<file path="config.mk">
export PLATFORM = asap7
export DESIGN_NAME = bitty_sequencer
export DESIGN_NICKNAME = d
export VERILOG_FILES = /design/src/rtl/bitty_pkg.sv /design/src/rtl/bitty_imem.sv /design/src/rtl/bitty_sequencer.sv
export SDC_FILE = /design/constraint.sdc
export NUM_CORES = 1
export LEC_CHECK = 0
export BUFFER_PORTS_ARGS = -buffer_cell BUFx2_ASAP7_75t_R
export CAP_MARGIN = 20
export CORE_UTILIZATION = 45
export CORNER = TC
export DETAILED_ROUTE_END_ITERATION = 10
export PLACE_DENSITY = 0.62
export SLEW_MARGIN = 20
export SYNTH_ARGS = -nofsm -noshare
export SYNTH_HDL_FRONTEND = slang
export SYNTH_SLANG_ARGS = --single-unit
</file>
<file path="constraint.sdc">
# times in ps, capacitances in fF
create_clock -name clk -period 310 [get_ports clk]
set_input_delay 0 -clock clk [delete_from_list [all_inputs] [get_ports clk]]
set_output_delay 0 -clock clk [all_outputs]
set_load 1 [all_outputs]
</file>
<file path="src/rtl/bitty_pkg.sv">
// Shared types and constants for the bitty program loader / sequencer.
//   INSTR_W     : instruction / result word width
//   BYTE_W      : byte-stream width on the rx and tx sides
//   seq_state_e : sequencer FSM state encoding
package bitty_pkg;

  localparam int unsigned INSTR_W = 16;
  localparam int unsigned BYTE_W  = 8;

  typedef enum logic [2:0] {
    IDLE    = 3'd0,
    ISSUE   = 3'd1,
    WAIT    = 3'd2,
    SEND_HI = 3'd3,
    SEND_LO = 3'd4,
    FINISH  = 3'd5
  } seq_state_e;

endpackage

</file>
<file path="src/rtl/bitty_imem.sv">
// Local instruction memory: DEPTH x INSTR_W register file, no reset.
//   clk     : write clock
//   we      : write enable
//   waddr   : write address
//   wdata   : write data
//   raddr   : read address
//   rdata_c : combinational read data
module bitty_imem
  import bitty_pkg::*;
#(
  parameter int unsigned DEPTH  = 16,
  parameter int unsigned ADDR_W = 4
) (
  input  logic               clk,
  input  logic               we,
  input  logic [ADDR_W-1:0]  waddr,
  input  logic [INSTR_W-1:0] wdata,
  input  logic [ADDR_W-1:0]  raddr,
  output logic [INSTR_W-1:0] rdata_c
);

  logic [INSTR_W-1:0] mem [DEPTH];

  // Single write port
  always_ff @(posedge clk) begin
    if (we) mem[waddr] <= wdata;
  end

  assign rdata_c = mem[raddr];

endmodule

</file>
<file path="src/rtl/bitty_sequencer.sv">
// Program loader and execution sequencer for the bitty core.
//   clk, reset          : clock, async active-high reset
//   load_en, rx_valid,
//   rx_data             : byte stream (high byte first) loading program memory
//   start, abort        : begin execution at pc 0 / stop and return to IDLE
//   instr_out, core_run : instruction and one-cycle execute pulse to the core
//   core_done, core_result,
//   branch_taken, branch_target : core completion and branch outcome
//   tx_valid, tx_data, tx_ready : result byte stream, high byte first
//   busy, run_done, error       : status (error is sticky)
module bitty_sequencer
  import bitty_pkg::*;
#(
  parameter int unsigned MEM_DEPTH = 16,
  parameter int unsigned ADDR_W    = 4,
  parameter int unsigned TIMEOUT   = 255
) (
  input  logic               clk,
  input  logic               reset,
  input  logic               load_en,
  input  logic               rx_valid,
  input  logic [BYTE_W-1:0]  rx_data,
  input  logic               start,
  input  logic               abort,
  output logic [INSTR_W-1:0] instr_out,
  output logic               core_run,
  input  logic               core_done,
  input  logic [INSTR_W-1:0] core_result,
  input  logic               branch_taken,
  input  logic [ADDR_W-1:0]  branch_target,
  output logic               tx_valid,
  output logic [BYTE_W-1:0]  tx_data,
  input  logic               tx_ready,
  output logic               busy,
  output logic               run_done,
  output logic               error
);

  localparam int unsigned CNT_W = ADDR_W + 1;
  localparam int unsigned TMO_W = $clog2(TIMEOUT + 1);

  seq_state_e          state_q, state_d;
  logic [ADDR_W-1:0]   pc_q, pc_d;
  logic [CNT_W-1:0]    count_q, count_d, count_base;
  logic                phase_q, phase_d, phase_base;
  logic [BYTE_W-1:0]   hi_q, hi_d;
  logic                load_en_q;
  logic [TMO_W-1:0]    tmo_q, tmo_d;
  logic [INSTR_W-1:0]  result_q, result_d;
  logic                br_taken_q, br_taken_d;
  logic [ADDR_W-1:0]   br_target_q, br_target_d;
  logic [INSTR_W-1:0]  instr_d;
  logic                core_run_d, tx_valid_d, busy_d, run_done_d, error_d;
  logic [BYTE_W-1:0]   tx_data_d;

  logic                we_c;
  logic [ADDR_W-1:0]   waddr_c, raddr_c;
  logic [INSTR_W-1:0]  rdata_c;
  logic [CNT_W-1:0]    next_pc_c;

  bitty_imem #(
    .DEPTH  (MEM_DEPTH),
    .ADDR_W (ADDR_W)
  ) u_imem (
    .clk     (clk),
    .we      (we_c),
    .waddr   (waddr_c),
    .wdata   ({hi_q, rx_data}),
    .raddr   (raddr_c),
    .rdata_c (rdata_c)
  );

  // Next pc is one bit wider so pc = MEM_DEPTH-1 plus one reaches the end
  // instead of wrapping; the read port is pre-addressed with it so ISSUE
  // presents the fetched word from its first cycle.
  always_comb begin
    next_pc_c = br_taken_q ? CNT_W'(br_target_q) : CNT_W'(pc_q) + CNT_W'(1);
    raddr_c   = (state_q == SEND_LO) ? next_pc_c[ADDR_W-1:0] : '0;
  end

  // State register and registered outputs
  always_ff @(posedge clk or posedge reset) begin
    if (reset) begin
      state_q     <= IDLE;
      pc_q        <= '0;
      count_q     <= '0;
      phase_q     <= 1'b0;
      hi_q        <= '0;
      load_en_q   <= 1'b0;
      tmo_q       <= '0;
      result_q    <= '0;
      br_taken_q  <= 1'b0;
      br_target_q <= '0;
      instr_out   <= '0;
      core_run    <= 1'b0;
      tx_valid    <= 1'b0;
      tx_data     <= '0;
      busy        <= 1'b0;
      run_done    <= 1'b0;
      error       <= 1'b0;
    end else begin
      state_q     <= state_d;
      pc_q        <= pc_d;
      count_q     <= count_d;
      phase_q     <= phase_d;
      hi_q        <= hi_d;
      load_en_q   <= load_en;
      tmo_q       <= tmo_d;
      result_q    <= result_d;
      br_taken_q  <= br_taken_d;
      br_target_q <= br_target_d;
      instr_out   <= instr_d;
      core_run    <= core_run_d;
      tx_valid    <= tx_valid_d;
      tx_data     <= tx_data_d;
      busy        <= busy_d;
      run_done    <= run_done_d;
      error       <= error_d;
    end
  end

  // Next-state, loader and output logic
  always_comb begin
    state_d     = state_q;
    pc_d        = pc_q;
    count_d     = count_q;
    phase_d     = phase_q;
    hi_d        = hi_q;
    tmo_d       = tmo_q;
    result_d    = result_q;
    br_taken_d  = br_taken_q;
    br_target_d = br_target_q;
    instr_d     = instr_out;
    core_run_d  = 1'b0;
    tx_valid_d  = tx_valid;
    tx_data_d   = tx_data;
    run_done_d  = 1'b0;
    error_d     = error;
    we_c        = 1'b0;
    waddr_c     = '0;
    count_base  = count_q;
    phase_base  = phase_q;

    case (state_q)
      IDLE: begin
        // A fresh load_en starts a new program from word 0
        if (load_en && !load_en_q) begin
          count_base = '0;
          phase_base = 1'b0;
        end
        count_d = count_base;
        phase_d = phase_base;
        if (load_en && rx_valid) begin
          if (count_base == CNT_W'(MEM_DEPTH)) begin
            error_d = 1'b1;
          end else if (!phase_base) begin
            hi_d    = rx_data;
            phase_d = 1'b1;
          end else begin
            we_c    = 1'b1;
            waddr_c = count_base[ADDR_W-1:0];
            count_d = count_base + CNT_W'(1);
            phase_d = 1'b0;
          end
        end else if (start && !load_en) begin
          error_d = 1'b0;
          pc_d    = '0;
          if (count_q == '0) begin
            run_done_d = 1'b1;
          end else begin
            state_d    = ISSUE;
            core_run_d = 1'b1;
            instr_d    = rdata_c;
          end
        end
      end
      ISSUE: begin
        state_d = WAIT;
        tmo_d   = '0;
      end
      WAIT: begin
        if (core_done) begin
          result_d    = core_result;
          br_taken_d  = branch_taken;
          br_target_d = branch_target;
          state_d     = SEND_HI;
          tx_valid_d  = 1'b1;
          tx_data_d   = core_result[INSTR_W-1 -: BYTE_W];
        end else if (tmo_q == TMO_W'(TIMEOUT - 1)) begin
          error_d = 1'b1;
          pc_d    = '0;
          state_d = IDLE;
        end else begin
          tmo_d = tmo_q + TMO_W'(1);
        end
      end
      SEND_HI: begin
        if (tx_ready) begin
          state_d   = SEND_LO;
          tx_data_d = result_q[BYTE_W-1:0];
        end
      end
      SEND_LO: begin
        if (tx_ready) begin
          tx_valid_d = 1'b0;
          if (next_pc_c >= count_q) begin
            state_d    = FINISH;
            run_done_d = 1'b1;
            pc_d       = '0;
          end else begin
            pc_d       = next_pc_c[ADDR_W-1:0];
            state_d    = ISSUE;
            core_run_d = 1'b1;
            instr_d    = rdata_c;
          end
        end
      end
      FINISH: begin
        state_d = IDLE;
      end
      default: begin
        state_d = IDLE;
      end
    endcase

    // Abort overrides everything outside IDLE
    if (abort && (state_q != IDLE)) begin
      state_d    = IDLE;
      pc_d       = '0;
      tx_valid_d = 1'b0;
      core_run_d = 1'b0;
      run_done_d = 1'b0;
    end

    busy_d = (state_d != IDLE);
  end

endmodule

</file>
After elaboration in Yosys (flattened, before gate mapping)
Memory sizes are Yosys's and may differ from the RTL's.
Cells that the tools add are included.
{"block": "classes", "eq_ne": 24, "reduce_logical": 24, "n_lt_le_gt_ge": 1, "muxes": 76, "add_sub_neg": 3, "bitwise": 2}
{"cell": "16-bit 2-to-1 mux", "count": 5}
{"cell": "4-bit 2-to-1 mux", "count": 12}
{"cell": "8-bit 2-to-1 mux", "count": 4}
{"cell": "16-bit one-hot mux with 2 select lines", "count": 1}
{"cell": "8-bit one-hot mux with 2 select lines", "count": 2}
{"cell": "1-bit 2-to-1 mux", "count": 31}
{"cell": "5-bit 2-to-1 mux", "count": 6}
{"cell": "3-bit 2-to-1 mux", "count": 9}
{"cell": "3-bit inequality test (second input constant)", "count": 7}
{"cell": "2-bit inequality test (second input constant)", "count": 10}
{"cell": "3-bit one-hot mux with 5 select lines", "count": 1}
{"cell": "4-bit one-hot mux with 3 select lines", "count": 1}
{"cell": "6-bit AND reduction", "count": 2}
{"cell": "3-bit AND reduction", "count": 3}
{"cell": "3-bit nonzero test", "count": 3}
{"cell": "8-bit by 1-bit adder with 8-bit output (second input constant)", "count": 1}
{"cell": "8-bit == test (second input constant)", "count": 1}
{"cell": "1-bit one-hot mux with 2 select lines", "count": 4}
{"cell": "2-bit nonzero test", "count": 4}
{"cell": "3-bit by 2-bit == test with 1-bit output (second input constant)", "count": 2}
{"cell": "4-bit by 1-bit adder with 5-bit output (second input constant)", "count": 1}
{"cell": "5-bit by 1-bit adder with 5-bit output (second input constant)", "count": 1}
{"cell": "5-bit == test (second input constant)", "count": 1}
{"cell": "5-bit greater-or-equal comparator", "count": 1}
{"cell": "12 further kinds", "count": 17}
{"block": "totals", "reg_bits": 72, "output_inout_bits": 29, "ram_bits": 256, "n_memories": 1, "elab_cells": 148, "in_bits": 37}
{"name": "u_imem.mem", "words": 16, "word_bits": 16, "read_ports": 1, "rd_clocked_by_memory_dff": 0, "write_ports": 1, "line": "bitty_imem.sv:22", "rtl": "logic [INSTR_W-1:0] mem [DEPTH];"}

Longest topological paths before layout
Gate-level depths: netlist of the first run.
{"block": "depth", "depth_word": 10, "depth_mapped": 11, "depth_no_buf": 7}

By module
A second synthesis of the first run with hierarchy kept.
{"block": "hier_totals", "cells_unflattened": 1746, "hier_area_um2": 232.041}
{"mod": "bitty_imem", "cells_per_inst": 1350, "seq_area_each_um2": 74.650, "area_each_um2": 175.631, "n_inst": 1}
{"mod": "bitty_sequencer", "cells_per_inst": 396, "seq_area_each_um2": 27.294, "area_each_um2": 56.410, "n_inst": 1}

Worst setup path before layout of the first run
OpenSTA, ideal clock, no wires.
{"block": "synth_timing", "kind": "register to register", "from": "register count_q[3]", "to": "memory u_imem.mem[8][11]", "setup_slack_ps": -33.4, "synth_period_minus_slack_ps": 343.4, "required_time_ps": 292.0, "path_buffers": 3, "setup_ps": 18.0, "arrival_ps": 325.4, "stages_incl_launch_ff": 11, "cell_sequence": "DFFASRHQNx1 -> NAND2x1 -> OR5x1 -> AND4x1 -> BUFx6f -> AND3x4 -> BUFx6f -> NAND2x2 -> BUFx6f -> NAND2x1 -> OA21x2"}
{"block": "synth_via", "elab_chain_cells": 8}
{"element": "from (decl)", "line": "bitty_sequencer.sv:44", "rtl": "logic [CNT_W-1:0] count_q, count_d, count_base;"}
{"element": "from (signal assigned)", "line": "bitty_sequencer.sv:104", "rtl": "count_q <= count_d;"}
{"element": "5-bit 2-to-1 mux (*)", "line": "bitty_sequencer.sv:147", "rtl": "if (load_en && !load_en_q) begin"}
{"element": "5-bit 2-to-1 mux (*)", "line": "bitty_sequencer.sv:144", "rtl": "case (state_q)"}
{"element": "5-bit == test", "line": "bitty_sequencer.sv:154", "rtl": "if (count_base == CNT_W'(MEM_DEPTH)) begin"}
{"element": "1-bit 2-to-1 mux", "line": "bitty_sequencer.sv:154"}
{"element": "1-bit 2-to-1 mux", "line": "bitty_sequencer.sv:153", "rtl": "if (load_en && rx_valid) begin"}
{"element": "1-bit 2-to-1 mux", "line": "bitty_sequencer.sv:144"}
{"element": "1-bit 2-to-1 mux", "line": "bitty_imem.sv:26", "rtl": "if (we) mem[waddr] <= wdata;"}
{"element": "1-bit 2-to-1 mux (not written as such)", "line": "bitty_imem.sv:26"}
{"element": "to (decl)", "line": "bitty_imem.sv:22"}
Every way passes the cells marked *; elsewhere a longest branch is shown, timed or not. The select of a mux whose other input is x is not followed.

Final worst setup path of the first run
{"block": "layout_timing", "from": "register br_taken_q", "to": "register instr_out[6]"}
{"block": "layout_via", "elab_chain_cells": 7}
{"element": "from (decl)", "line": "bitty_sequencer.sv:50", "rtl": "logic br_taken_q, br_taken_d;"}
{"element": "from (signal assigned)", "line": "bitty_sequencer.sv:110", "rtl": "br_taken_q <= br_taken_d;"}
{"element": "5-bit 2-to-1 mux (*)", "line": "bitty_sequencer.sv:77", "rtl": "next_pc_c = br_taken_q ? CNT_W'(br_target_q) : CNT_W'(pc_q) + CNT_W'(1);"}
{"element": "4-bit 2-to-1 mux", "line": "bitty_sequencer.sv:78", "rtl": "raddr_c = (state_q == SEND_LO) ? next_pc_c[ADDR_W-1:0] : '0;"}
{"element": "memory 16 x 16 bit"}
{"element": "16-bit 2-to-1 mux", "line": "bitty_sequencer.sv:168", "rtl": "if (count_q == '0) begin"}
{"element": "16-bit 2-to-1 mux", "line": "bitty_sequencer.sv:165", "rtl": "end else if (start && !load_en) begin"}
{"element": "16-bit 2-to-1 mux", "line": "bitty_sequencer.sv:153"}
{"element": "16-bit one-hot mux with 2 select lines", "line": "bitty_sequencer.sv:144"}
{"element": "to (signal assigned)", "line": "bitty_sequencer.sv:112", "rtl": "instr_out <= instr_d;"}
{"element": "to (decl)", "line": "bitty_sequencer.sv:25", "rtl": "output logic [INSTR_W-1:0] instr_out,"}
Marked as above.
A chain may end at the register's enable or synchronous reset.

==> flow_summary.json, run 1 <==
{
  "synth_xor_xnor_area_share_pct": 0.487,
  "ys_seq_area_share_pct": 43.7,
  "layout_commonest_cell": "DFFHQNx1",
  "crit_top_cell": "OA211x2",
  "cts_tree": "done",
  "period_share_pct": 121,
  "netlist-cell-type-count": 48,
  "synth_fa_ha_area_share_pct": 0.0562,
  "status": "complete, but fails checks",
  "slew_viol_final": 0,
  "p_sw_w": 0.00162,
  "gp_congestion": 0.595,
  "core_area_um2": 516,
  "slowest_stage": "DFFASRHQNx1",
  "fmax_ghz": 2.66,
  "ir_drop_uv": 6710,
  "synthArstFlopShare_pct": 22.0,
  "synthSimpleGateAreaFrac_pct": 21.5,
  "clk_root_buffer_cell": "BUFx8",
  "rows": 84,
  "p_leak_nw": 286,
  "wl_m4_um": 604,
  "final_nets": 2142,
  "postSynthCellCount": 1717,
  "start_kind": "flip-flop",
  "io_buffers": 65,
  "final_cell_mix": "DFFHQNx1 (256), NAND2x1 (228), BUFx2 (224)",
  "setup_viol": 204,
  "required_ps": 389,
  "p_int_w": 0.00330,
  "nFillCells": 2532,
  "drcViolationCount": 0,
  "ctsHtreeMaxLevel": 1,
  "grt_pass1_vias": 15300,
  "synth_area_um2": 233,
  "clk-insertion-delay-late_ps": 92,
  "worst_pin_slew_ps": 182,
  "hold_class": "primary input to flip-flop",
  "synth_top_cell_by_area": "DFFHQNx1",
  "seq_power_share_pct": 39.8,
  "viasPerCell": 7.60,
  "crit_type": "flip-flop to flip-flop",
  "ys_warn_count": 1,
  "p_per_area_mw_per_mm2": 17600,
  "grt.total_usage_pct": 11.4,
  "first_pass_iters": 4,
  "place_ws_ps": -57.1,
  "dp_hpwl_um": 4030,
  "cp.arrival_ps": 455,
  "cts_sinks": 328,
  "drtIter0Drc": 421,
  "die_w_um": 24.8,
  "place_area_um2": 254,
  "io_pins": 66,
  "reg2reg_depth": 10,
  "die_area_um2": 614,
  "area_growth_syn_to_layout_pct": 19.5,
  "combPwrFrac_pct": 41.0,
  "num_vias": 17400,
  "grt_pass1_wl_um": 8790,
  "wl_m2_um": 2480,
  "routed-wl-m3_um": 2840,
  "end_kind": "flip-flop",
  "numCtsBuffers": 19,
  "synth_compound_area_share_pct": 26.2,
  "period_needed_ps": 376,
  "skew_ps": 9.61,
  "clockBufferDepth": 3,
  "final_area_um2": 279,
  "antenna_cells": 0,
  "die_y_um": 24.8,
  "avgSynthCellArea_um2": 0.136,
  "antenna_left": 0,
  "ys_ff_latch": 328,
  "ys.flop_type": "DFFHQNx1",
  "slew_headroom_pct": 43.1,
  "pwr-share-clk_pct": 19.2,
  "hold_violations": 0,
  "grt.overflow.total": 0,
  "path_cells": "BUFx3 > NAND2x2 > AO211x2 > BUFx6f > BUFx24 > NAND2x1 > OA211x2 > OA33x2 > OA211x2 > OA21x2",
  "grt_max_degree": 48,
  "wl_per_cell_um": 2.63,
  "synth_top_area_share_pct": 32.0,
  "reg2reg_slack_ps": -66,
  "path_clk_slew_ps": 17,
  "critPathMaxFanout": 19,
  "violations": "negative setup slack",
  "cap_violations": 0,
  "fin_ws_ps": -65.6,
  "initial_core_util_pct": 45.3,
  "slowest_delay_ps": 62,
  "rsz0062_at_grt": "true",
  "switching_share_pct": 33.0,
  "drive_gt1_share_pct": 42.5,
  "synth_comb_area_leader": "compound AO/OA/AOI/OAI gates",
  "synth.area.top_cells": "DFFHQNx1 (32%), DFFASRHQNx1 (12%), NAND2x1 (8.9%)",
  "finalWirelength_um": 6000,
  "worstHoldPathCells": 6
}
==> final timing paths <==
kind                                    from                end
max                               br_taken_q       instr_out[6]
min                                    start           run_done
max reg2reg                       br_taken_q       instr_out[6]
min reg2reg                u_imem.mem[7][15]  u_imem.mem[7][15]
max in group asynchronous              reset       instr_out[6]
min in group asynchronous              reset        result_q[0]
==> cell families after synthesis <==
group                    count (synthesis)
XOR/XNOR                                 7
adder cells (fa/ha/maj)                  1
other                                    1
AO/OA/AOI/OAI                          553
buffers and inverters                  273
AND/OR/NAND/NOR                        554
flip-flops                             328
==> Yosys cell counts, types with 5 or more instances <==
cell,instances
DFFHQNx1,256
NAND2x1,238
OA21x2,162
INVx1,128
AO21x1,117
AOI21x1,102
OA211x2,95
AND2x2,92
BUFx2,88
AND3x1,84
DFFASRHQNx1,72
NOR2x1,60
OAI22x1,38
OR3x1,34
BUFx3,28
OA33x2,17
BUFx6f,15
NAND2x2,10
OR2x2,10
BUFx4f,9
OAI21x1,7
AND4x1,5
NAND3x1,5
OR4x1,5
==> power groups by stage <==
stage                     combinational (W)  clock [W]  sequential, W
after global routing                0.00210   0.000987        0.00197
after floorplan                     0.00150          0        0.00193
final                               0.00202   0.000947        0.00196
after CTS                           0.00196   0.000951        0.00196
after detailed placement            0.00185          0        0.00199
after global placement              0.00184          0        0.00199
==> critical path: cells and delay by family (launching register included) <==
kind / cells / cell delay (ps)
AOI/OAI and AO/OA: 5 / 188
buffers and inverters: 3 / 80
DFF: 1 / 62
and+or+nand+nor: 2 / 25
==> metal layers <==
| metal | up-vias | share of wire, % | track usage (%) |
|---|---|---|---|
| M7 | - | 0 | 0 |
| M2 | 9791 | 41 | 29.3 |
| M5 | 0 | 1.4 | 1.45 |
| M3 | 1009 | 47 | 22.3 |
| M4 | 72 | 10 | 2.23 |
| M6 | 0 | 0 | 0 |
| M1 | 6504 | - | - |
==> sequential cells by signal, summed over array words and instances, names as in the netlist <==
signal       count
u_imem.mem     256
instr_out       16
hi_q             8
result_q         8
tmo_q            8
tx_data          8
count_q          5
br_target_q      4
pc_q             4
state_q          3
br_taken_q       1
busy             1
core_run         1
error            1
load_en_q        1
phase_q          1
run_done         1
tx_valid         1
==> stage by stage <==
step / hold WS [ps] / util [%] / power [W] / cells / setup TNS [ps]
finish: 4.44 / 54.1 / 0.00492 / 2286 / -3877
global route: 1.78 / 54.1 / 0.00505 / 2286 / -5722
CTS: 1.53 / 53.4 / 0.00486 / 2267 / -4103
detailed placement: 18.0 / 49.3 / 0.00384 / 2064 / -3718
global placement: 18.0 / 49.3 / 0.00383 / 2064 / -3635
floorplan: -10.4 / - / 0.00343 / 1788 / -1893
==> what timing repair did <==
| action | in CTS | in global routing |
|---|---|---|
| cloned | 1 | 6 |
| pin swaps | 8 | 9 |
| setup buffers | 14 | 12 |
| hold buffers | 154 | 3 |
| hold endpoints to repair | 201 | 4 |
| setup endpoints to repair | 221 | 278 |
| resized for setup | 17 | 35 |
==> final cells by class <==
| type | count | area [µm²] | area share [%] |
|---|---|---|---|
| clock buffers | 31 | 7.46 | 2.68 |
| clock inverters | 3 | 0.292 | 0.105 |
| inverters | 129 | 5.67 | 2.03 |
| multi-input cells | 1115 | 114 | 40.9 |
| flip-flops and latches | 328 | 102 | 36.5 |
| well taps | 168 | 4.90 | 1.76 |
| tie cells | 72 | 3.15 | 1.13 |
| repair buffers | 440 | 41.5 | 14.9 |
Power figures use the tool's default switching activity.
==> run 2: changes to the inputs <==
--- a/config.mk
+++ b/config.mk
@@ -10,7 +10,7 @@
 export CORE_UTILIZATION = 45
 export CORNER = TC
 export DETAILED_ROUTE_END_ITERATION = 10
-export PLACE_DENSITY = 0.62
+export PLACE_DENSITY = 0.66
 export SLEW_MARGIN = 20
 export SYNTH_ARGS = -nofsm -noshare
 export SYNTH_HDL_FRONTEND = slang
==> run 2 against run 1 <==
Effect of this change: first-iteration DRC count down 21%; fmax shrank 1.5%; highest routed layer unchanged; clock power grew 3.0%; clock skew rose by 0.48 ps; critical path depth up 1; global-route usage is 0.41 points higher; critical endpoint is now instr_out[11]; wire length increased by 7.7%; the flow still finishes with violations (negative setup slack); die area did not move; hold slack better by 1.6 ps.
==> flow_summary.json, run 2 (synthesized netlist as in run 1, its figures left out) <==
{
  "pwr-share-clk_pct": 19.1,
  "fin_ws_ps": -71.2,
  "die_area_um2": 614,
  "crit_type": "flip-flop to flip-flop",
  "largest_registers": "u_imem.mem x256, instr_out x16",
  "first_pass_iters": 6,
  "clk-insertion-delay-late_ps": 93,
  "place_ws_ps": -60.2,
  "fmax_ghz": 2.62,
  "dp_hpwl_um": 4000,
  "finalWirelength_um": 6470,
  "clk_root_buffer_cell": "BUFx8",
  "cts_tree": "done",
  "skew_ps": 10.1,
  "clockBufferDepth": 3,
  "combPwrFrac_pct": 41.9,
  "p_int_w": 0.00338,
  "setup-tns-final_ps": -6425,
  "cap_violations": 0,
  "seq_power_share_pct": 39.0,
  "grt_max_degree": 43,
  "io_pins": 66,
  "status": "complete, but fails checks",
  "ctsHtreeMaxLevel": 1,
  "wl_per_cell_um": 2.75,
  "reg2reg_slack_ps": -71,
  "nFillCells": 2361,
  "ir_drop_uv": 7190,
  "grt_pass1_vias": 15700,
  "io_buffers": 65,
  "path_clk_slew_ps": 19,
  "die_w_um": 24.8,
  "area_growth_syn_to_layout_pct": 28.0,
  "antenna_cells": 0,
  "rsz0062_at_grt": "true",
  "violations": "negative setup slack",
  "final_nets": 2208,
  "required_ps": 393,
  "grt_pass1_wl_um": 9070,
  "fin_cells": 2352,
  "num_vias": 18100,
  "p_per_area_mw_per_mm2": 17100,
  "final_cell_mix": "DFFHQNx1 (256), BUFx2 (223), NAND2x1 (168)",
  "critPathMaxFanout": 10,
  "start_kind": "flip-flop",
  "hold_violations": 0,
  "die_y_um": 24.8,
  "grt.overflow.total": 0,
  "end_kind": "flip-flop",
  "slew_headroom_pct": 37.2,
  "layout_commonest_cell": "DFFHQNx1",
  "setup_viol": 253,
  "cts_sinks": 328,
  "worst_pin_slew_ps": 201,
  "largest_register": "u_imem.mem",
  "p_sw_w": 0.00171,
  "core_area_um2": 516,
  "placed_cells": 2064,
  "drive_gt1_share_pct": 48.1,
  "period_share_pct": 123,
  "initial_core_util_pct": 45.3,
  "drcViolationCount": 0,
  "viasPerCell": 7.70,
  "hold_class": "primary input to flip-flop",
  "cp.arrival_ps": 464,
  "grt.total_usage_pct": 11.8,
  "largest_reg_flops": 256,
  "drtIter0Drc": 331,
  "switching_share_pct": 33.6,
  "antenna_left": 0,
  "rows": 84,
  "slew_viol_final": 0,
  "period_needed_ps": 381,
  "p_leak_nw": 332,
  "gp_congestion": 0.583,
  "numCtsBuffers": 19
}
run 2: worst paths after layout:
check / from / cells after the start / end
worst max register to register: br_taken_q / 11 / instr_out[11]
worst min-delay path: load_en / 6 / load_en_q
min in group asynchronous: reset / 8 / tmo_q[3]
worst max-delay path: br_taken_q / 11 / instr_out[11]
worst min register to register: u_imem.mem[9][13] / 1 / u_imem.mem[9][13]
max in group asynchronous: reset / 8 / hi_q[1]
run 2: routing by layer:
metal | share of wire [%] | global-route usage [%] | wire length [µm] | up-vias
M1 | - | - | - | 6640
M2 | 36 | 28.1 | 2350 | 10200
M3 | 51 | 24.6 | 3300 | 1173
M4 | 11 | 2.64 | 720 | 101
M5 | 1.6 | 1.70 | 103 | 0
M6 | 0 | 0 | 0 | 0
M7 | 0 | 0 | 0 | -
run 2: power by group through the flow:
stage               logic (W)  registers, W  clock network, W
floorplan             0.00150       0.00193                 0
global placement      0.00183       0.00200                 0
detailed placement    0.00184       0.00200                 0
CTS                   0.00198       0.00196          0.000975
global route          0.00221       0.00200           0.00101
finish                0.00213       0.00199          0.000975
run 2: what timing repair did:
| action | 4_1_cts | 5_1_grt |
|---|---|---|
| resized for setup | 120 | 190 |
| hold buffers | 155 | 0 |
| hold endpoints to repair | 206 | 0 |
| pin swaps | 28 | 33 |
| setup endpoints to repair | 226 | 281 |
| setup buffers | 42 | 34 |
| gates cloned | 15 | 20 |
run 2: cell type report:
type | count | area (µm²) | area share, %
clock buffers | 29 | 7.45 | 2.49
flip-flops and latches | 328 | 102 | 34.1
tie cells | 72 | 3.15 | 1.05
clock inverters | 5 | 0.787 | 0.264
repair buffers | 501 | 53.9 | 18.0
multi-input cells | 1120 | 121 | 40.5
well taps | 168 | 4.90 | 1.64
inverters | 129 | 5.77 | 1.93
run 2: critical path, stage by stage, from the launching register on:
cell and delay [ps]:
DFFASRHQNx1 62, BUFx6f 25, OR2x2 24, AO211x2 38, BUFx6f 22, BUFx12f 19, BUFx6f 22, NAND2x1 9
OA211x2 36, OA33x2 44, OA211x2 40, OA21x2 24
run 2: metrics by stage:
step | area, µm² | power, W | utilization (%) | hold WS (ps)
floorplan | 240 | 0.00343 | - | -10.4
global placement | 254 | 0.00383 | 49.4 | 15.0
detailed placement | 254 | 0.00384 | 49.4 | 15.6
CTS | 285 | 0.00492 | 55.3 | 3.22
global route | 299 | 0.00522 | 57.9 | 3.88
finish | 299 | 0.00510 | 57.9 | 6.04
